This design was run with a modified .lib file in place of the original IHP SG13G2 PDK's. Gate delays, capacitances and power were changed (see the excerpt below), so these are not the results of the original IHP SG13G2. The PDK's .lef, .gds and wire RC files are unchanged.

[src/rtl/ifetch_pkg.sv]
// Shared types and helpers for the instruction fetch queue.
package ifetch_pkg;

  localparam int INSTR_BYTES = 4;
  localparam int DEF_ADDR_W  = 32;
  localparam int DEF_INSTR_W = 32;

  typedef logic [DEF_ADDR_W-1:0] pc_t;

  typedef struct packed {
    logic [DEF_INSTR_W-1:0] instr;
    pc_t                    pc;
  } fetch_entry_t;

  // Word-align a PC by clearing the byte-offset bits.
  function automatic pc_t align_pc(input pc_t pc);
    return pc & ~pc_t'(INSTR_BYTES - 1);
  endfunction

endpackage

[src/rtl/ifetch_fifo.sv]
// Synchronous prefetch FIFO holding fetched {instr, pc} entries.
// Storage is not reset; only pointers and occupancy are.
module ifetch_fifo
  import ifetch_pkg::*;
#(
  parameter int  DEPTH   = 4,
  parameter type entry_t = fetch_entry_t
) (
  input  logic                       clock,
  input  logic                       reset,
  input  logic                       push,
  input  entry_t                     push_data,
  input  logic                       pop,
  input  logic                       flush,
  output entry_t                     head,
  output logic [$clog2(DEPTH+1)-1:0] count
);

  localparam int CNT_W = $clog2(DEPTH + 1);
  localparam int PTR_W = $clog2(DEPTH);

  entry_t           mem [DEPTH];
  logic [PTR_W-1:0] rd_ptr;
  logic [PTR_W-1:0] wr_ptr;

  // Pointer and occupancy tracking; flush empties the queue in one cycle.
  always_ff @(posedge clock) begin
    if (!reset || flush) begin
      rd_ptr <= '0;
      wr_ptr <= '0;
      count  <= '0;
    end else begin
      if (push) wr_ptr <= wr_ptr + 1'b1;
      if (pop)  rd_ptr <= rd_ptr + 1'b1;
      case ({push, pop})
        2'b10:   count <= count + 1'b1;
        2'b01:   count <= count - 1'b1;
        default: count <= count;
      endcase
    end
  end

  // Entry storage; written on push only.
  always_ff @(posedge clock) begin
    if (push) mem[wr_ptr] <= push_data;
  end

  assign head = mem[rd_ptr];

  // The credit scheme upstream must never let a push meet a full queue.
  assert property (@(posedge clock) disable iff (!reset)
                   (push && !flush) |-> (count != CNT_W'(DEPTH)));

endmodule

[src/rtl/ifetch_queue.sv]
// Pipelined instruction fetch: PC generation, credit-limited requests to a
// variable-latency in-order memory, a prefetch queue toward decode, and
// redirect handling that flushes queued and in-flight fetches.
module ifetch_queue
  import ifetch_pkg::*;
#(
  parameter int                ADDR_W   = 32,
  parameter int                INSTR_W  = 32,
  parameter int                DEPTH    = 4,
  parameter logic [ADDR_W-1:0] RESET_PC = '0
) (
  input  logic                       clock,
  input  logic                       reset,
  output logic                       imem_req,
  output logic [ADDR_W-1:0]          imem_addr,
  input  logic                       imem_gnt,
  input  logic                       imem_rvalid,
  input  logic [INSTR_W-1:0]         imem_rdata,
  input  logic                       redirect_valid,
  input  logic [ADDR_W-1:0]          redirect_target,
  output logic                       dec_valid,
  input  logic                       dec_ready,
  output logic [INSTR_W-1:0]         dec_instr,
  output logic [ADDR_W-1:0]          dec_pc,
  output logic [ADDR_W-1:0]          dec_pc_plus_4,
  output logic [$clog2(DEPTH+1)-1:0] q_count
);

  localparam int                CNT_W   = $clog2(DEPTH + 1);
  localparam int                SUM_W   = CNT_W + 1;
  localparam logic [SUM_W-1:0]  CREDITS = SUM_W'(DEPTH);
  localparam logic [ADDR_W-1:0] PC_STEP = ADDR_W'(INSTR_BYTES);

  typedef struct packed {
    logic [INSTR_W-1:0] instr;
    logic [ADDR_W-1:0]  pc;
  } entry_t;

  // Word-align an incoming target; the low byte-offset bits are ignored.
  function automatic logic [ADDR_W-1:0] word_align(input logic [ADDR_W-1:0] a);
    return a & ~ADDR_W'(INSTR_BYTES - 1);
  endfunction

  logic [ADDR_W-1:0] fetch_pc;
  logic [ADDR_W-1:0] resp_pc;
  logic [CNT_W-1:0]  outstanding;
  logic [CNT_W-1:0]  drop_cnt;
  logic              credit_ok;
  logic              issue;
  logic              resp_drop;
  logic              push;
  logic              pop;
  entry_t            push_data;
  entry_t            head;

  // Queued plus in-flight entries may never exceed the queue depth, so every
  // response that is kept is guaranteed a free slot.
  assign credit_ok = ({1'b0, q_count} + {1'b0, outstanding}) < CREDITS;
  assign imem_req  = reset & ~redirect_valid & credit_ok;
  assign imem_addr = fetch_pc;
  assign issue     = imem_req & imem_gnt;

  // Responses belonging to a squashed fetch stream are discarded.
  assign resp_drop = imem_rvalid & (drop_cnt != '0);
  assign push      = reset & imem_rvalid & ~redirect_valid & (drop_cnt == '0);
  assign push_data = '{instr: imem_rdata, pc: resp_pc};

  assign dec_valid     = reset & ~redirect_valid & (q_count != '0);
  assign pop           = dec_valid & dec_ready;
  assign dec_instr     = head.instr;
  assign dec_pc        = head.pc;
  assign dec_pc_plus_4 = head.pc + PC_STEP;

  // PC, credit and drop bookkeeping; a redirect overrides everything else.
  always_ff @(posedge clock) begin
    if (!reset) begin
      fetch_pc    <= RESET_PC;
      resp_pc     <= RESET_PC;
      outstanding <= '0;
      drop_cnt    <= '0;
    end else if (redirect_valid) begin
      fetch_pc    <= word_align(redirect_target);
      resp_pc     <= word_align(redirect_target);
      outstanding <= outstanding - CNT_W'(imem_rvalid);
      drop_cnt    <= outstanding - CNT_W'(imem_rvalid);
    end else begin
      if (issue) fetch_pc <= fetch_pc + PC_STEP;
      if (push)  resp_pc  <= resp_pc + PC_STEP;
      outstanding <= outstanding + CNT_W'(issue) - CNT_W'(imem_rvalid);
      if (resp_drop) drop_cnt <= drop_cnt - 1'b1;
    end
  end

  ifetch_fifo #(
    .DEPTH   (DEPTH),
    .entry_t (entry_t)
  ) u_fifo (
    .clock     (clock),
    .reset     (reset),
    .push      (push),
    .push_data (push_data),
    .pop       (pop),
    .flush     (redirect_valid),
    .head      (head),
    .count     (q_count)
  );

endmodule

[config.mk]
export PLATFORM = ihp-sg13g2
export DESIGN_NAME = ifetch_queue
export DESIGN_NICKNAME = d
export VERILOG_FILES = /design/src/rtl/ifetch_pkg.sv /design/src/rtl/ifetch_fifo.sv /design/src/rtl/ifetch_queue.sv
export SDC_FILE = /design/constraint.sdc
export NUM_CORES = 1
export LEC_CHECK = 0
export BUFFER_PORTS_ARGS = -buffer_cell sg13g2_buf_4
export CAP_MARGIN = 20
export CORE_AREA = 18 18 287 290
export CTS_CLUSTER_SIZE = 4
export DETAILED_ROUTE_END_ITERATION = 16
export DIE_AREA = 0 0 305 308
export GPL_ROUTABILITY_DRIVEN = 0
export HOLD_SLACK_MARGIN = 0.15
export LIB_FILES = /design/modified/sg13g2_stdcell_typ_1p20V_25C.lib
export PLACE_DENSITY_LB_ADDON = 0.1
export SETUP_SLACK_MARGIN = 0.4
export SLEW_MARGIN = 20
export SYNTH_ARGS = -nofsm -noshare
export SYNTH_HDL_FRONTEND = slang
export SYNTH_SLANG_ARGS = --single-unit
[constraint.sdc]
create_clock -name clock -period 6.95 [get_ports clock]
set_input_delay 1.39 -clock clock [delete_from_list [all_inputs] [get_ports clock]]
set_output_delay 1.39 -clock clock [all_outputs]
set_load 0.02 [all_outputs]
[ihp-sg13g2_excerpts/config.mk]
# Some lines of ihp-sg13g2/config.mk
# A value set with ?= is a default, which the design's own settings replace.
export DONT_USE_CELLS += \
sg13g2_lgcp_1 \
sg13g2_sighold \
sg13g2_slgcp_1 \
sg13g2_dfrbp_2
export CORE_MARGIN ?= 17.5
export PLACE_DENSITY ?= 0.65
export MIN_ROUTING_LAYER    ?= Metal2
export MAX_ROUTING_LAYER    ?= Metal5
[ihp-sg13g2_excerpts/tech.lef]
# Some lines of ihp-sg13g2/lef/sg13g2_tech.lef
LAYER Metal2
  TYPE ROUTING ;
  DIRECTION VERTICAL ;
  PITCH 0.48 ;
  WIDTH 0.20 ;
END Metal2
LAYER Metal3
  TYPE ROUTING ;
  DIRECTION HORIZONTAL ;
  PITCH 0.42 ;
  WIDTH 0.20 ;
END Metal3
LAYER Metal4
  TYPE ROUTING ;
  DIRECTION VERTICAL ;
  PITCH 0.48 ;
  WIDTH 0.20 ;
END Metal4
LAYER Metal5
  TYPE ROUTING ;
  DIRECTION HORIZONTAL ;
  PITCH 0.42 ;
  WIDTH 0.20 ;
END Metal5
# Some lines of ihp-sg13g2/lef/sg13g2_stdcell.lef
SITE CoreSite
  CLASS CORE ;
  SIZE 0.48 BY 3.78 ;
END CoreSite
[ihp-sg13g2_excerpts/setRC.tcl]
# Some lines of ihp-sg13g2/setRC.tcl
# kohm/um and pF/um, for estimates until the routed wires are extracted.
set_layer_rc -layer Metal2 -resistance 2.53519E-03 -capacitance 1.69121E-04
set_layer_rc -layer Metal3 -resistance 1.54329E-03 -capacitance 1.82832E-04
set_layer_rc -layer Metal4 -resistance 6.31424E-04 -capacitance 1.66454E-04
set_layer_rc -layer Metal5 -resistance 6.84051E-04 -capacitance 8.57431E-05
set_wire_rc -signal -resistance 2.07259E-03 -capacitance 1.73072E-04
set_wire_rc -clock -resistance 2.48603E-03 -capacitance 1.44812E-04
[ihp-sg13g2_excerpts/modified/cells.lib]
/* Modified .lib (not the original IHP SG13G2 values) */
/* An excerpt, not the whole library; the values are the modified ones that the flow read. Cells:
   for some kinds of gate, the type with the most total area after synthesis (run 1). Some cells of
   the worst setup path after layout (run 1) are included. Some of that path's arcs have their delay
   table, with only the index points near the path's slews and loads. Where several tables fit an
   arc's edges, the slowest sets its delay; tables that set no delay on this path are left out. The
   other tables are samples, cut to their first index points. Other cells, attributes and tables are
   omitted. */
/* /design/modified/sg13g2_stdcell_typ_1p20V_25C.lib (modified) */
library (sg13g2_stdcell_typ_1p20V_25C) {
  delay_model : table_lookup;
  capacitive_load_unit (1,pf);
  leakage_power_unit : "1pW";
  time_unit : "1ns";
  voltage_unit : "1V";
  input_threshold_pct_fall : 50;
  input_threshold_pct_rise : 50;
  nom_voltage : 1.2;
  output_threshold_pct_fall : 50;
  output_threshold_pct_rise : 50;
  slew_lower_threshold_pct_fall : 20;
  slew_lower_threshold_pct_rise : 20;
  slew_upper_threshold_pct_fall : 80;
  slew_upper_threshold_pct_rise : 80;
  power_lut_template (POWER_7x7ds1) {
    variable_1 : input_transition_time;
    variable_2 : total_output_net_capacitance;
  }
  lu_table_template (TIMING_DELAY_7x7ds1) {
    variable_1 : input_net_transition;
    variable_2 : total_output_net_capacitance;
  }
  power_lut_template (passive_POWER_7x1ds1) {
    variable_1 : input_transition_time;
  }
  cell (sg13g2_a21oi_1) {
    area : 9.072;
    cell_leakage_power : 306.798;
    pin (Y) {
      direction : "output";
      function : "!((A1*A2)+B1)";
      timing () {
        related_pin : "A1";
        timing_sense : negative_unate;
        timing_type : combinational;
        cell_rise (TIMING_DELAY_7x7ds1) {
          index_1 ("0.0186, 0.0966");
          index_2 ("0.001, 0.0234, 0.039");
          values ( \
            "0.0567613, 0.216231, 0.325171", \
            "0.0879038, 0.255506, 0.364959" \
          );
        }
      }
    }
    pin (A1) {
      direction : "input";
      capacitance : 0.00340573;
    }
    pin (A2) {
      direction : "input";
      capacitance : 0.00344592;
    }
    pin (B1) {
      direction : "input";
      capacitance : 0.00325247;
    }
  }
  cell (sg13g2_and2_1) {
    area : 9.072;
    cell_leakage_power : 315.127;
    pin (X) {
      direction : "output";
      function : "(A*B)";
    }
    pin (A) {
      direction : "input";
      capacitance : 0.0029748;
    }
    pin (B) {
      direction : "input";
      capacitance : 0.00296726;
    }
  }
  cell (sg13g2_and4_1) {
    area : 14.5152;
    pin (X) {
      direction : "output";
      function : "(A*B*C*D)";
      timing () {
        related_pin : "B";
        timing_sense : positive_unate;
        timing_type : combinational;
        cell_rise (TIMING_DELAY_7x7ds1) {
          index_1 ("0.3294, 0.6408");
          index_2 ("0.039, 0.0648");
          values ( \
            "0.638769, 0.771917", \
            "0.748224, 0.881117" \
          );
        }
      }
    }
    pin (A) {
      direction : "input";
      capacitance : 0.00277263;
    }
    pin (B) {
      direction : "input";
      capacitance : 0.00292007;
    }
    pin (C) {
      direction : "input";
      capacitance : 0.00291469;
    }
    pin (D) {
      direction : "input";
      capacitance : 0.00292401;
    }
  }
  cell (sg13g2_buf_1) {
    area : 7.2576;
    cell_leakage_power : 273.586;
    pin (X) {
      direction : "output";
      function : "A";
    }
    pin (A) {
      direction : "input";
      capacitance : 0.00294241;
    }
  }
  cell (sg13g2_buf_2) {
    area : 9.072;
    pin (X) {
      direction : "output";
      function : "A";
      timing () {
        related_pin : "A";
        timing_sense : positive_unate;
        timing_type : combinational;
        cell_rise (TIMING_DELAY_7x7ds1) {
          index_1 ("0.3294, 0.6408, 1.263");
          index_2 ("0.078, 0.1296, 0.216");
          values ( \
            "0.384631, 0.485546, 0.654592", \
            "0.465819, 0.565724, 0.734307", \
            "0.580797, 0.680029, 0.847562" \
          );
        }
      }
    }
    pin (A) {
      direction : "input";
      capacitance : 0.00340504;
    }
  }
  cell (sg13g2_dfrbpq_1) {
    area : 48.9888;
    cell_leakage_power : 1051.66;
    pin (Q) {
      direction : "output";
      function : "IQ";
      timing () {
        related_pin : "CLK";
        timing_sense : non_unate;
        timing_type : rising_edge;
        cell_rise (TIMING_DELAY_7x7ds1) {
          index_1 ("0.0186, 0.0966");
          index_2 ("0.0234, 0.039, 0.0648, 0.108");
          values ( \
            "0.248143, 0.296657, 0.377151, 0.511038", \
            "0.290866, 0.33951, 0.419604, 0.553579" \
          );
        }
      }
    }
    pin (CLK) {
      direction : "input";
      capacitance : 0.00307434;
      internal_power () {
        rise_power (passive_POWER_7x1ds1) {
          index_1 ("0.0186, 0.0966, 0.174");
          values ( \
            "0.010384, 0.0100209, 0.0100457" \
          );
        }
      }
    }
    pin (D) {
      direction : "input";
      capacitance : 0.00157578;
    }
    pin (RESET_B) {
      direction : "input";
      capacitance : 0.00564619;
    }
    ff (IQ,IQN) {
      clear : "RESET_B'";
      clocked_on : "CLK";
      next_state : "D";
    }
  }
  cell (sg13g2_inv_1) {
    area : 5.4432;
    cell_leakage_power : 124.116;
    pin (Y) {
      direction : "output";
      function : "!(A)";
      timing () {
        related_pin : "A";
        timing_sense : negative_unate;
        timing_type : combinational;
        cell_rise (TIMING_DELAY_7x7ds1) {
          index_1 ("0.0186, 0.0966");
          index_2 ("0.001, 0.0234");
          values ( \
            "0.0370165, 0.152814", \
            "0.0717001, 0.229282" \
          );
        }
      }
    }
    pin (A) {
      direction : "input";
      capacitance : 0.0029248;
    }
  }
  cell (sg13g2_mux2_1) {
    area : 18.144;
    cell_leakage_power : 564.116;
    pin (X) {
      direction : "output";
      function : "(!S*A0)+(S*A1)";
      internal_power () {
        related_pin : "S";
        rise_power (POWER_7x7ds1) {
          index_1 ("0.0186, 0.0966");
          index_2 ("0.001, 0.0234, 0.039");
          values ( \
            "0.00707988, 0.00737675, 0.0073982", \
            "0.00700864, 0.00729045, 0.007336" \
          );
        }
      }
    }
    pin (A0) {
      direction : "input";
      capacitance : 0.00308641;
    }
    pin (A1) {
      direction : "input";
      capacitance : 0.00320192;
    }
    pin (S) {
      direction : "input";
      capacitance : 0.00560584;
    }
  }
  cell (sg13g2_mux4_1) {
    area : 38.1024;
    pin (X) {
      direction : "output";
      function : "(A0*(!S0*!S1))+(A1*(S0*!S1))+(A2*(!S0*S1))+(A3*(S0*S1))";
      timing () {
        related_pin : "S0";
        timing_sense : positive_unate;
        timing_type : combinational;
        when : "(!A2 * A3 * S1)";
        cell_rise (TIMING_DELAY_7x7ds1) {
          index_1 ("0.3294, 0.6408");
          index_2 ("0.0234, 0.039, 0.0648");
          values ( \
            "0.371371, 0.424706, 0.510092", \
            "0.454605, 0.509388, 0.594952" \
          );
        }
      }
    }
    pin (A0) {
      direction : "input";
      capacitance : 0.00308846;
    }
    pin (A1) {
      direction : "input";
      capacitance : 0.00306331;
    }
    pin (A2) {
      direction : "input";
      capacitance : 0.00308697;
    }
    pin (A3) {
      direction : "input";
      capacitance : 0.00315552;
    }
    pin (S0) {
      direction : "input";
      capacitance : 0.00915615;
    }
    pin (S1) {
      direction : "input";
      capacitance : 0.00557004;
    }
  }
  cell (sg13g2_nand2_1) {
    area : 7.2576;
    cell_leakage_power : 115.369;
    pin (Y) {
      direction : "output";
      function : "!(A*B)";
    }
    pin (A) {
      direction : "input";
      capacitance : 0.00294365;
    }
    pin (B) {
      direction : "input";
      capacitance : 0.00303768;
    }
  }
  cell (sg13g2_nand4_1) {
    area : 10.8864;
    pin (Y) {
      direction : "output";
      function : "!(A*B*C*D)";
      timing () {
        related_pin : "D";
        timing_sense : negative_unate;
        timing_type : combinational;
        cell_fall (TIMING_DELAY_7x7ds1) {
          index_1 ("0.3294, 0.6408");
          index_2 ("0.001, 0.0234");
          values ( \
            "0.266857, 0.619526", \
            "0.328359, 0.73916" \
          );
        }
      }
    }
    pin (A) {
      direction : "input";
      capacitance : 0.00292845;
    }
    pin (B) {
      direction : "input";
      capacitance : 0.00307055;
    }
    pin (C) {
      direction : "input";
      capacitance : 0.00308965;
    }
    pin (D) {
      direction : "input";
      capacitance : 0.00305933;
    }
  }
  cell (sg13g2_nor2_1) {
    area : 7.2576;
    cell_leakage_power : 170.822;
    pin (Y) {
      direction : "output";
      function : "!(A+B)";
    }
    pin (A) {
      direction : "input";
      capacitance : 0.00392248;
    }
    pin (B) {
      direction : "input";
      capacitance : 0.00376559;
    }
  }
  cell (sg13g2_nor4_2) {
    area : 21.7728;
    pin (Y) {
      direction : "output";
      function : "!(A+B+C+D)";
      timing () {
        related_pin : "B";
        timing_sense : negative_unate;
        timing_type : combinational;
        cell_rise (TIMING_DELAY_7x7ds1) {
          index_1 ("0.174, 0.3294");
          index_2 ("0.001, 0.0468, 0.078");
          values ( \
            "0.20908, 0.60509, 0.866327", \
            "0.241159, 0.661864, 0.924506" \
          );
        }
      }
    }
    pin (A) {
      direction : "input";
      capacitance : 0.00742896;
    }
    pin (B) {
      direction : "input";
      capacitance : 0.00737514;
    }
    pin (C) {
      direction : "input";
      capacitance : 0.00731696;
    }
    pin (D) {
      direction : "input";
      capacitance : 0.00713882;
    }
  }
  cell (sg13g2_o21ai_1) {
    area : 9.072;
    cell_leakage_power : 309.002;
    pin (Y) {
      direction : "output";
      function : "!((A1+A2)*B1)";
      timing () {
        related_pin : "A1";
        timing_sense : negative_unate;
        timing_type : combinational;
        cell_rise (TIMING_DELAY_7x7ds1) {
          index_1 ("0.0186, 0.0966");
          index_2 ("0.001, 0.0234, 0.039");
          values ( \
            "0.120983, 0.404765, 0.599081", \
            "0.17258, 0.463418, 0.658246" \
          );
        }
      }
    }
    pin (A1) {
      direction : "input";
      capacitance : 0.00407958;
    }
    pin (A2) {
      direction : "input";
      capacitance : 0.00404213;
    }
    pin (B1) {
      direction : "input";
      capacitance : 0.00388365;
    }
  }
  cell (sg13g2_or2_1) {
    area : 9.072;
    cell_leakage_power : 214.854;
    pin (X) {
      direction : "output";
      function : "(A+B)";
      timing () {
        related_pin : "A";
        timing_sense : positive_unate;
        timing_type : combinational;
        cell_rise (TIMING_DELAY_7x7ds1) {
          index_1 ("0.0186, 0.0966");
          index_2 ("0.001, 0.0234");
          values ( \
            "0.0631307, 0.137022", \
            "0.104754, 0.179231" \
          );
        }
      }
    }
    pin (A) {
      direction : "input";
      capacitance : 0.0025675;
    }
    pin (B) {
      direction : "input";
      capacitance : 0.002389;
    }
  }
  cell (sg13g2_tiehi) {
    area : 7.2576;
    cell_leakage_power : 114.39;
    pin (L_HI) {
      direction : "output";
      function : "1";
    }
  }
  cell (sg13g2_xnor2_1) {
    area : 14.5152;
    cell_leakage_power : 259.04;
    pin (Y) {
      direction : "output";
      function : "!(A^B)";
      timing () {
        related_pin : "B";
        timing_sense : non_unate;
        timing_type : combinational;
        cell_rise (TIMING_DELAY_7x7ds1) {
          index_1 ("0.174, 0.3294");
          index_2 ("0.001, 0.0234, 0.039");
          values ( \
            "0.105301, 0.283062, 0.38621", \
            "0.132445, 0.350863, 0.463533" \
          );
        }
      }
      internal_power () {
        related_pin : "B";
        rise_power (POWER_7x7ds1) {
          index_1 ("0.0186, 0.0966, 0.174");
          index_2 ("0.001, 0.0234");
          values ( \
            "0.0070001, 0.00697101", \
            "0.00670337, 0.00684211", \
            "0.00670828, 0.00685437" \
          );
        }
      }
    }
    pin (A) {
      direction : "input";
      capacitance : 0.0062964;
    }
    pin (B) {
      direction : "input";
      capacitance : 0.00569891;
    }
  }
}
Results with the modified .lib:
# == Word level (Yosys, flattened, before mapping) ==
# Memories as Yosys holds them, arrays and structs flattened. A register that Yosys moved wholly into a read port is not among the register bits.
# Cells that the tools add are included.
# op_classes
bitwise,11
addsub,12
n_lt_le_gt_ge,1
eq_ne,2
n_reduce_logical,10
muxes,12
# ops
op,count
two-way mux 32 bit,4
"adder 32 x 3 -> 32 bit, second input constant",3
AND 1 bit,9
two-way mux 3 bit,3
nonzero test 2 bit,4
one-hot mux 3 bit (2 select lines),1
nonzero test 3 bit,2
subtractor 3 x 1 -> 3 bit,2
"subtractor 3 x 1 -> 3 bit, second input constant",2
"adder 2 x 1 -> 2 bit, second input constant",2
adder 3 x 3 -> 4 bit,1
"< comparator 4 x 3 -> 1 bit, second input constant",1
two-way mux 2 bit,2
adder 3 x 1 -> 3 bit,1
"adder 3 x 1 -> 3 bit, second input constant",1
logical NOT 3 bit,1
"== test 2 x 1 -> 1 bit, second input constant",1
"== test 2 bit, second input constant",1
two-way mux 1 bit,2
inverter 1 bit,2
OR reduction 2 bit,1
logical NOT 1 bit,1
logical OR 1 bit,1
# word_totals
out_inout_bits,133
input_bits,70
ff_bits,77
memories,1
ram_bits,256
elab_cells,58
# memory_table
name,depth,width,read_ports,rd_clocked_by_memory_dff,wr,line_no,rtl
u_fifo.mem,4,64,1,1,1,ifetch_fifo.sv:22,entry_t mem [DEPTH];

# == Logic depth before layout (Yosys ltp) ==
# Gate-level depths: netlist (run 1).
# depth
ltp_word,7
mapped_depth,10
depth_no_buf,6

# == Hierarchy ==
# Synthesis (run 1) repeated with hierarchy kept, for this count alone.
# hier_totals
cells_unflattened,1203
hier_area_um2,29529.0
# by_module_without_submodules
mod,area_per_inst_um2,cells_per_inst,seq_area_each_um2,instances
ifetch_fifo,21520.6,663,12982.0,1
ifetch_queue,8008.4,540,3233.3,1

# == Worst setup path after synthesis (run 1) ==
# OpenSTA, ideal clock, no wires.
# synth_path
path_type,register to output
from,register with a tool-made name
to,output port dec_pc_plus_4[31]
arrival_ps,2637
required_time_ps,5560
path_slack_ps,2923
stages_incl_launch_ff,11
path_buffers,4
path_cell_list,dfrbpq_1 > buf_16 > buf_16 > mux4_1 > nand3_1 > buf_4 > nor4_2 > and4_1 > buf_2 > nand4_1 > xnor2_1
# synth_lines
element,line_no,rtl
end: declaration,ifetch_queue.sv:25,"output logic [ADDR_W-1:0] dec_pc_plus_4,"

# == The excerpt's cells in the synthesized netlist (run 1) ==
# synth_cells_by_type
cell,count,area_um2
dfrbpq_1,323,15823.4
mux2_1,251,4554.1
mux4_1,62,2362.3
xnor2_1,42,609.6
buf_1,76,551.6
a21oi_1,59,535.2
nand2_1,67,486.3
o21ai_1,52,471.7
nor2_1,49,355.6
nand4_1,28,304.8
and2_1,23,208.7
buf_2,23,208.7
and4_1,12,174.2
nor4_2,4,87.1
inv_1,14,76.2
or2_1,3,27.2
tiehi,1,7.3
other types (18),147,1719.8
all cells,1236,28563.8

# == Cell delays on the worst setup path of the routed design (run 1) ==
# With extracted wires. A load is pins plus wire; the timer also models wire resistance, so a delay can differ from the table's value at that load.
# layout_path_start
path_type,register to output
launch_clk_at_ns,0.6941
# layout_arcs
cell,pins,edge_in_out,wire_delay_in_ns,input_transition_ns,load_cap_pF,cell_delay_ns,out_arrival_ns
dfrbpq_1,CLK -> Q,rise -> rise,0.0000,0.0312,0.0488,0.3332,1.0272
buf_1,A -> X,rise -> rise,0.0015,0.2265,0.1033,0.5674,1.5961
buf_2,A -> X,rise -> rise,0.0015,0.5953,0.1191,0.5325,2.1301
mux4_1,S0 -> X,rise -> rise,0.0007,0.3509,0.0249,0.3821,2.5129
nand2_1,B -> Y,rise -> fall,0.0002,0.1410,0.0256,0.3363,2.8494
nor4_2,B -> Y,fall -> rise,0.0003,0.2820,0.0215,0.4160,3.2658
and4_1,B -> X,rise -> rise,0.0006,0.3868,0.0424,0.6751,3.9415
nand4_1,D -> Y,rise -> fall,0.0032,0.3438,0.0072,0.3677,4.3124
xnor2_1,B -> Y,fall -> rise,0.0001,0.2295,0.0057,0.1554,4.4679
buf_4,A -> X,rise -> rise,0.0000,0.1212,0.0233,0.1981,4.6660
# layout_path_end
arrival_ns,4.6664
required_time_ns,5.5600
path_slack_ns,0.8936

Results with the modified .lib:
==> flow_metrics.env, run 1 <==
export IMPL_synth_area_um2=28600
export IMPL_cts_buffers=98
export IMPL_fin_ws_ns=0.894
export IMPL_grt_pass1_vias=11705
export IMPL_p_leak_uw=4.89
export IMPL_synthXorXnorAreaFrac=0.0351
export IMPL_hold_violations=0
export IMPL_holdPathEnd="u_fifo.mem[2][34]$_DFFE_PP_"
export IMPL_outcome="finished with violations"
export IMPL_drt_total_wl_mm=57.1
export IMPL_synth_compound_area_frac=0.0412
export IMPL_p_per_area_nw_per_um2=176
export IMPL_globalRouteTotalUtil=0.0799
export IMPL_dp_hpwl_mm=43.7
export IMPL_period_needed_ns=6.06
export IMPL_cp_max_fo=8
export IMPL_initial_utilization=0.397
export IMPL_violations="max-fanout violations"
export IMPL_port_buffers=194
export IMPL_postCtsSetupBuffers=0
export IMPL_postSynthAreaPerCell_um2=23.1
export IMPL_grt_max_degree=17
export IMPL_die_w_um=305
export IMPL_relSlewSlack=0.575
export IMPL_synthMuxAreaShare=0.242
export IMPL_fp_row_count=71
export IMPL_grt_util_metal3=0.124
export IMPL_drt_initial_drc_count=418
export IMPL_rsz0062_at_grt="no"
export IMPL_grtUsagemetal2=0.202
export IMPL_core_um2=72000
export IMPL_cts_max_path_buffers=3
export IMPL_layout_common_cells="323 x dfrbpq_1, 323 x tiehi, 251 x mux2_1"
export IMPL_ys_flop_type="dfrbpq_1"
export IMPL_hold_ws_ns=0.367
export IMPL_area_growth_syn_to_layout_pct=35.5
export IMPL_fin_util=0.537
export IMPL_io_pin_count=203
export IMPL_fmax_mhz=165
export IMPL_ys_warnings_count=1
export IMPL_drv_fanout=1
export IMPL_hold_depth=1
export IMPL_metal4_usage=0.00207
export IMPL_hold_buffers=0
export IMPL_top_usage_layer="Metal2"
export IMPL_reg2reg_to="u_fifo.mem[3][46]$_DFFE_PP_"
export IMPL_ir_drop_mv=2.34
export IMPL_die_y_um=308
export IMPL_ant_nets=0
export IMPL_finalCritPeriodShare=0.871
export IMPL_htreeDepth=4
export IMPL_dieArea_um2=93900
export IMPL_synth_seq_cells=323
export IMPL_antenna_found_initial=0
export IMPL_vias_per_cell=5.64
export IMPL_hold_path_class="reg -> reg"
export IMPL_cts_root_buf="buf_8"
export IMPL_critical_path_required_ns=5.56
export IMPL_wl_per_cell_um=30.5
export IMPL_setup_worst_path_class="reg -> out"
export IMPL_drive_above_1_share=0.173
export IMPL_ys_seq_area_frac=0.554
export IMPL_cts_sinks=323
export IMPL_arrival_ns=4.67
export IMPL_grt_first_pass_wirelength_mm=86.3
export IMPL_r2r_cells=6
export IMPL_cp_end_kind="output port"
export IMPL_nFillCells=3764
export IMPL_antenna_diode_count=0
export IMPL_setup_viol=0
export IMPL_place_ws_ns=1.47
export IMPL_synth_comb_area_leader="multiplexers"
export IMPL_cts_tree="built"
export IMPL_final_setup_skew_ns=0.0132
export IMPL_r2r_slack_ns=3.29
export IMPL_drv_slew=0
export IMPL_worstMarginPinSlew_ns=1.06
export IMPL_num_vias=10550
export IMPL_taps=0
export IMPL_syn_inst=1236
export IMPL_fin_setup_tns_ns=0
export IMPL_overflow=0
export IMPL_fin_nets=1925
export IMPL_cts_resized=0
export IMPL_r2r_start="drop_cnt[0]$_SDFFE_PN0P_"
export IMPL_clock_latency_ns=0.70
export IMPL_start_kind="flop"
export IMPL_min_delay_start="u_fifo.mem[2][34]$_DFFE_PP_"
export IMPL_drv_cap=0
export IMPL_drc=0
export IMPL_synth_simple_gate_area_frac=0.0915
export IMPL_clkTransAtPathRegs_ns=0.03
export IMPL_dr_pass1_iters=4
export IMPL_synth_cell_types=35
-- logic make-up (layout without fill, tap and decap cells) --
family                    after synthesis  in the layout
and+or+nand+nor                       284            284
buffers and inverters                 120            426
other                                   2            329
xor gates and xnor gates               69             69
muxes                                 313            313
AOI/OAI and AO/OA                     125            125
DFF                                   323            323
-- synth_stat cells (all sizes together) (14+ instances only) --
cell / count / share of area
dfrbpq: 323 / 0.55
mux2: 251 / 0.16
buf: 106 / 0.033
nand2: 67 / 0.017
mux4: 62 / 0.083
a21oi: 59 / 0.019
o21ai: 52 / 0.017
nor2: 49 / 0.012
nand3: 45 / 0.014
xnor2: 42 / 0.021
nand4: 28 / 0.011
xor2: 27 / 0.014
and2: 23 / 0.0073
inv: 14 / 0.0027
-- layout make-up --
cell class | instances | area (um^2) | area share
tie | 329 | 2390 | 0.0617
sequential | 323 | 15800 | 0.409
multi-input combinational | 791 | 11700 | 0.303
timing repair buffer | 298 | 3590 | 0.0929
inverter | 14 | 76.2 | 0.00197
clock buffer | 114 | 5110 | 0.132
-- stage by stage --
stage | instances | power [uW] | instance area (um^2)
floorplan | 1563 | 3060 | 30900
global placement | 1755 | 3390 | 33600
detailed placement | 1755 | 3390 | 33600
CTS | 1869 | 6860 | 38700
global route | 1869 | 7000 | 38700
finish | 1869 | 6810 | 38700
-- worst max-delay path, stage by stage (launching register included) --
cell and delay (ns):
dfrbpq_1 0.33, buf_1 0.57, buf_2 0.53, mux4_1 0.38, nand2_1 0.34, nor4_2 0.42
and4_1 0.68, nand4_1 0.37, xnor2_1 0.16, buf_4 0.20
-- report_power, final --
part	internal [uW]	total (uW)	switching, uW
Clock	2500	3450	949
Combinational	341	665	323
Sequential	2610	2690	87.7
Total	5450	6810	1360
-- sequential cells by signal (all words and copies together) (netlist names), named ones only --
| signal | cells |
|---|---|
| drop_cnt | 3 |
| imem_addr | 30 |
| outstanding | 3 |
| resp_pc | 30 |
| u_fifo.count | 3 |
| u_fifo.mem | 248 |
| u_fifo.rd_ptr | 2 |
| u_fifo.wr_ptr | 2 |
-- how the worst max path moves through the flow --
stage	end	slack, ns	start
5_1_grt	dec_pc_plus_4[31]	0.45	flop
3_3_place_gp	dec_pc_plus_4[31]	1.49	flop
3_5_place_dp	dec_pc_plus_4[31]	1.47	flop
6_report	dec_pc_plus_4[31]	0.89	flop
2_1_floorplan	dec_pc_plus_4[31]	2.92	flop
4_1_cts	dec_pc_plus_4[31]	0.69	flop
-- metal layers --
layer / vias to the layer above / part of all wire / wire length, um
Metal1: 5700 / - / -
Metal2: 4776 / 0.56 / 32200
Metal3: 74 / 0.43 / 24300
Metal4: 0 / 0.011 / 611
Metal5: - / 0 / 0
Note: power is estimated with default switching activity, not from simulation.
==> inputs of run 2 (changes only) <==
==> constraint.sdc (replaced) <==
create_clock -name clock -period 7.1 [get_ports clock]
set_input_delay 1.42 -clock clock [delete_from_list [all_inputs] [get_ports clock]]
set_output_delay 1.42 -clock clock [all_outputs]
set_load 0.02 [all_outputs]
Results with the modified .lib:
==> flow_metrics.env, run 2 (synthesis gave the netlist of run 1 again) <==
export IMPL_hold_violations=0
export IMPL_max_stage_delay_ns=0.57
export IMPL_ir_drop_mv=3.83
export IMPL_critPathTopFamily="simple AND/OR/NAND/NOR gates"
export IMPL_wl_metal4_um=808
export IMPL_cp_end_kind="output port"
export IMPL_grt_pass1_vias=11827
export IMPL_hold_path_class="reg -> reg"
export IMPL_overflow=0
export IMPL_min_delay_start="u_fifo.mem[3][37]$_DFFE_PP_"
export IMPL_r2r_slack_ns=3.30
export IMPL_r2r_start="drop_cnt[0]$_SDFFE_PN0P_"
export IMPL_postCtsSetupBuffers=0
export IMPL_clock_latency_ns=0.70
export IMPL_wl_metal3_mm=24.6
export IMPL_fin_util=0.537
export IMPL_wl_per_cell_um=30.8
export IMPL_rsz0062_at_grt="no"
export IMPL_drv_cap=0
export IMPL_hold_depth=1
export IMPL_drv_slew=0
export IMPL_fin_nets=1921
export IMPL_cts_tree="built"
export IMPL_die_w_um=305
export IMPL_holdPathEnd="u_fifo.mem[3][37]$_DFFE_PP_"
export IMPL_outcome="finished with violations"
export IMPL_fin_setup_tns_ns=0
export IMPL_start_kind="flop"
export IMPL_fmax_mhz=160
export IMPL_port_buffers=194
export IMPL_crit_top_cell="and4_1"
export IMPL_cts_max_path_buffers=3
export IMPL_relSlewSlack=0.600
export IMPL_grt_first_pass_wirelength_mm=87.6
export IMPL_cp_buffers_inverters=3
export IMPL_ant_nets=0
export IMPL_fp_row_count=71
export IMPL_reg2reg_to="u_fifo.mem[3][26]$_DFFE_PP_"
export IMPL_drive_above_1_share=0.168
export IMPL_dr_pass1_iters=4
export IMPL_htreeDepth=4
export IMPL_largest_reg_flops=248
export IMPL_num_vias=10748
export IMPL_drc=0
export IMPL_hold_buffers=0
export IMPL_violations="max-fanout violations"
export IMPL_final_setup_skew_ns=0.0104
export IMPL_regMostFlops="u_fifo.mem"
export IMPL_cts_buffers=98
export IMPL_arrival_ns=4.81
export IMPL_worstMarginPinSlew_ns=1.00
export IMPL_core_um2=72000
export IMPL_metal2_length_mm=32.0
export IMPL_setup_viol=0
export IMPL_area_growth_syn_to_layout_pct=35.3
export IMPL_cts_sinks=323
export IMPL_die_y_um=308
export IMPL_path_depth=9
export IMPL_io_pin_count=203
export IMPL_globalRouteTotalUtil=0.0807
export IMPL_cts_resized=0
export IMPL_drt_total_wl_mm=57.5
export IMPL_cp_max_fo=8
export IMPL_initial_utilization=0.397
export IMPL_worstPathCellList="buf_1, buf_2, mux4_1, and4_1, and4_1, and4_1, nand4_1, xnor2_1, buf_4"
export IMPL_taps=0
export IMPL_slowest_stage="and4_1"
export IMPL_period_needed_ns=6.23
export IMPL_grt_max_degree=17
export IMPL_p_leak_uw=4.91
export IMPL_cts_root_buf="buf_8"
export IMPL_critical_path_required_ns=5.68
export IMPL_dieArea_um2=93900
export IMPL_dp_cells=1751
export IMPL_layout_common_cells="323 x dfrbpq_1, 323 x tiehi, 251 x mux2_1"
export IMPL_finalNonFillerCells=1865
export IMPL_vias_per_cell=5.76
export IMPL_clkTransAtPathRegs_ns=0.03
export IMPL_p_per_area_nw_per_um2=172
export IMPL_dp_hpwl_mm=43.6
export IMPL_r2r_cells=7
export IMPL_drv_fanout=1
export IMPL_finalCritPeriodShare=0.878
export IMPL_antenna_found_initial=0
export IMPL_setup_worst_path_class="reg -> out"
export IMPL_antenna_diode_count=0
export IMPL_drt_initial_drc_count=408
## run 2: cell types whose count changed in the layout (fill, tap and decap cells not counted), sizes merged
cell  previous run  this run
buf            412       408
## run 2: per-stage QoR
| step | setup WS [ns] | power [uW] | area [um^2] | hold WS, ns |
|---|---|---|---|---|
| after floorplan | 3.04 | 3000 | 30900 | 0.346 |
| after global placement | 1.60 | 3310 | 33500 | 0.357 |
| after detailed placement | 1.51 | 3320 | 33500 | 0.359 |
| after CTS | 0.728 | 6700 | 38700 | 0.370 |
| after global routing | 0.477 | 6850 | 38700 | 0.380 |
| final | 0.869 | 6660 | 38700 | 0.366 |
## run 2: worst max-delay path by stage
stage                     start           endpoint  slack [ns]
after global placement     flop  dec_pc_plus_4[31]        1.60
after floorplan            flop  dec_pc_plus_4[31]        3.04
after global routing       flop  dec_pc_plus_4[31]        0.48
after CTS                  flop  dec_pc_plus_4[31]        0.73
final                      flop  dec_pc_plus_4[31]        0.87
after detailed placement   flop  dec_pc_plus_4[31]        1.51
## run 2: layout make-up
type | instances | area (um^2)
fillers | 3716 | 33400
flip-flops and latches | 323 | 15800
multi-input cells | 791 | 11700
clock buffers | 114 | 5110
repair buffers | 294 | 3540
tie cells | 329 | 2390
inverters | 14 | 76.2
## run 2: where the power goes
| part | switching, uW | total (uW) | internal [uW] |
|---|---|---|---|
| Clock | 924 | 3380 | 2450 |
| Sequential | 85.9 | 2640 | 2550 |
| Combinational | 316 | 651 | 334 |
## run 2: routing by layer
metal,share of wire,track usage,up-vias
Metal1,-,-,5715
Metal2,0.56,0.203,4940
Metal3,0.43,0.126,93
Metal4,0.014,0.00243,0
Metal5,0,0,-
## run 2: worst reg2reg max path, delay by kind of cell (launching register included)
family | cells | stage delay, ns
and+or+nand+nor | 4 | 2.50
DFF | 1 | 0.21
AOI/OAI and AO/OA | 1 | 0.12
buffers and inverters | 2 | 0.80
==> inputs of run 3 (changes only) <==
--- a/config.mk
+++ b/config.mk
@@ -7,10 +7,10 @@
 export LEC_CHECK = 0
 export BUFFER_PORTS_ARGS = -buffer_cell sg13g2_buf_4
 export CAP_MARGIN = 20
-export CORE_AREA = 18 18 287 290
+export CORE_AREA = 18 18 298 301
 export CTS_CLUSTER_SIZE = 4
 export DETAILED_ROUTE_END_ITERATION = 16
-export DIE_AREA = 0 0 305 308
+export DIE_AREA = 0 0 316 319
 export GPL_ROUTABILITY_DRIVEN = 0
 export HOLD_SLACK_MARGIN = 0.15
 export LIB_FILES = /design/modified/sg13g2_stdcell_typ_1p20V_25C.lib
@@ -19,4 +19,5 @@
 export SLEW_MARGIN = 20
 export SYNTH_ARGS = -nofsm -noshare
 export SYNTH_HDL_FRONTEND = slang
+export SYNTH_HIERARCHICAL = 1
 export SYNTH_SLANG_ARGS = --single-unit
Results with the modified .lib:
==> flow_metrics.env, run 3 <==
export IMPL_synth_area_leaders="dfrbpq_1 55%, mux2_1 16%, mux4_1 8.3%"
export IMPL_final_setup_skew_ns=0.0114
export IMPL_grt_pass1_vias=11741
export IMPL_ys_seq_area_frac=0.549
export IMPL_fin_setup_tns_ns=0
export IMPL_arrival_ns=4.41
export IMPL_largest_reg_flops=256
export IMPL_dp_cells=1752
export IMPL_start_kind="flop"
export IMPL_grt_first_pass_wirelength_mm=85.6
export IMPL_regMostFlops="u_fifo/mem"
export IMPL_synth_most_common_cell="dfrbpq_1"
export IMPL_fin_area_um2=39300
export IMPL_overflow=0
export IMPL_antenna_diode_count=0
export IMPL_cts_tree="built"
export IMPL_setup_worst_path_class="reg -> out"
export IMPL_clkPwrFrac=0.511
export IMPL_fin_nets=1926
export IMPL_wl_per_cell_um=29.9
export IMPL_ys_flop_type="dfrbpq_1"
export IMPL_yosys_area_top_type="dfrbpq_1"
export IMPL_critical_path_required_ns=5.68
export IMPL_vias_per_cell=5.64
export IMPL_syn_inst=1203
export IMPL_synth_seq_cells=331
export IMPL_cts_sinks=331
export IMPL_synthXorXnorAreaFrac=0.0369
export IMPL_metal4_usage=0
export IMPL_htreeDepth=4
export IMPL_ys_top_cells_by_count="331 x dfrbpq_1, 266 x mux2_1, 64 x mux4_1, 54 x a21oi_1"
export IMPL_violations="max-fanout violations"
export IMPL_postSynthAreaPerCell_um2=24.5
export IMPL_antenna_found_initial=0
export IMPL_fp_row_count=74
export IMPL_globalRouteTotalUtil=0.0730
export IMPL_cp_max_fo=8
export IMPL_cts_max_path_buffers=3
export IMPL_grt_util_metal3=0.126
export IMPL_layout_common_cells="331 x dfrbpq_1, 331 x tiehi, 266 x mux2_1"
export IMPL_post_dp_cell_area_um2=34200
export IMPL_p_int_uw=5330
export IMPL_cts_buffers=100
export IMPL_crit_top_cell="nand3_1"
export IMPL_cts_root_buf="buf_16"
export IMPL_clkTransAtPathRegs_ns=0.03
export IMPL_combPwrFrac=0.095
export IMPL_p_per_area_nw_per_um2=169
export IMPL_setup_viol=0
export IMPL_slowest_stage="buf_1"
export IMPL_p_leak_uw=5.59
export IMPL_port_buffers=198
export IMPL_worstPathCellList="buf_2, buf_1, mux4_1, nand3_1, nor2_1, and2_1, and4_1, nand3_1, xnor2_1, buf_4"
export IMPL_io_pin_count=203
export IMPL_ys_warnings_count=4
export IMPL_switching_share=0.199
export IMPL_initial_utilization=0.378
export IMPL_core_um2=78100
export IMPL_dp_hpwl_mm=41.6
export IMPL_synth_cell_types=38
export IMPL_synth_comb_area_leader="multiplexers"
export IMPL_clock_latency_ns=0.54
export IMPL_dieArea_um2=101000
export IMPL_hold_violations=0
export IMPL_die_w_um=316
export IMPL_ir_drop_mv=4.12
export IMPL_p_sw_uw=1320
export IMPL_rsz0062_at_grt="no"
export IMPL_ant_nets=0
export IMPL_drv_fanout=1
export IMPL_dr_pass1_iters=4
export IMPL_num_vias=10529
export IMPL_drv_slew=0
export IMPL_area_growth_syn_to_layout_pct=33.2
export IMPL_drt_initial_drc_count=326
export IMPL_top_usage_layer="Metal2"
export IMPL_drv_cap=0
export IMPL_nFillCells=4185
export IMPL_drive_above_1_share=0.175
export IMPL_drt_total_wl_mm=55.9
export IMPL_yosys_area_top_type_share=0.549
export IMPL_synth_area_um2=29500
export IMPL_synth_simple_gate_area_frac=0.0783
export IMPL_seqPwrFrac=0.394
export IMPL_synth_compound_area_frac=0.0402
export IMPL_max_stage_delay_ns=0.63
export IMPL_worstMarginPinSlew_ns=0.867
export IMPL_relSlewSlack=0.654
export IMPL_finalCritPeriodShare=0.822
export IMPL_synthMuxAreaShare=0.246
export IMPL_fmax_mhz=171
export IMPL_cp_end_kind="output port"
export IMPL_hold_path_class="reg -> reg"
export IMPL_taps=0
export IMPL_period_needed_ns=5.83
export IMPL_outcome="finished with violations"
export IMPL_die_y_um=319
export IMPL_drc=0
export IMPL_grt_max_degree=17
export IMPL_grtUsagemetal2=0.169
export IMPL_finalNonFillerCells=1868
export IMPL_hold_buffers=0
-- run 3: changes by cell type in the layout (fill, tap and decap cells not counted), sizes merged, moves of 5 or more --
cell	change
nand2	-19
o21ai	-5
a21oi	-5
nor2	-11
xor2	+10
nor3	+6
tiehi	+8
nand3	-13
nand2b	+7
mux2	+15
nor4	-6
dfrbpq	+8
-- run 3: through the flow --
stage               utilization  setup WS (ns)  hold slack (ns)  power, uW
floorplan                     -           2.26            0.346       2970
global placement          0.437           1.35            0.357       3280
detailed placement        0.437           1.34            0.359       3290
CTS                       0.503          0.729            0.369       6700
global route              0.504          0.810            0.377       6840
finish                    0.504           1.27            0.365       6660
-- run 3: logic make-up (layout without fill, tap and decap cells) --
group / after synthesis / count (layout)
AO/OA/AOI/OAI: 123 / 123
flip-flops: 331 / 331
AND/OR/NAND/NOR: 248 / 248
buffers and inverters: 93 / 420
XOR/XNOR: 75 / 75
multiplexers: 330 / 330
other: 3 / 341
-- run 3: area by class of cell --
type | count | area, um^2 | area share
Multi-Input combinational cell | 776 | 11900 | 0.301
Inverter | 12 | 70.8 | 0.00180
Tie cell | 341 | 2470 | 0.0629
Sequential cell | 331 | 16200 | 0.412
Clock buffer | 114 | 5130 | 0.130
Timing Repair Buffer | 294 | 3600 | 0.0915
-- run 3: layer usage --
| layer | wire (um) | share of wire |
|---|---|---|
| Metal5 | 0 | 0 |
| Metal2 | 29500 | 0.53 |
| Metal4 | 330 | 0.0059 |
| Metal3 | 26000 | 0.47 |
-- run 3: timing repair --
item                       4_1_cts  5_1_grt
hold endpoints to repair         0        0
setup endpoints to repair        0        2
resized for setup                0        0
setup buffers                    0        2
-- run 3: worst paths after layout --
kind                                                  start                           to  slack [ns]  cells after the start
worst max-delay path                                   flop            dec_pc_plus_4[26]        1.27                     10
worst min register to register  u_fifo/mem[2][33]$_DFFE_PP_  u_fifo/mem[2][33]$_DFFE_PP_        0.37                      1
worst max register to register     drop_cnt[0]$_SDFFE_PN0P_  u_fifo/mem[1][59]$_DFFE_PP_        3.59                      9
worst min-delay path            u_fifo/mem[2][33]$_DFFE_PP_  u_fifo/mem[2][33]$_DFFE_PP_        0.37                      1
-- run 3: worst max-delay path: cells and delay by family, from the launching register on --
| family | cells | cell delay (ns) |
|---|---|---|
| flip-flops | 1 | 0.40 |
| multiplexers | 1 | 0.48 |
| XOR/XNOR | 1 | 0.20 |
| AND/OR/NAND/NOR | 5 | 1.51 |
| buffers and inverters | 3 | 1.28 |
-- run 3: power by group through the flow --
stage	Clock (uW)	Sequential, uW	Combinational (uW)
after global placement	0	2650	639
after detailed placement	0	2650	641
final	3400	2620	631
after CTS	3430	2620	645
after floorplan	0	2630	342
after global routing	3520	2640	685
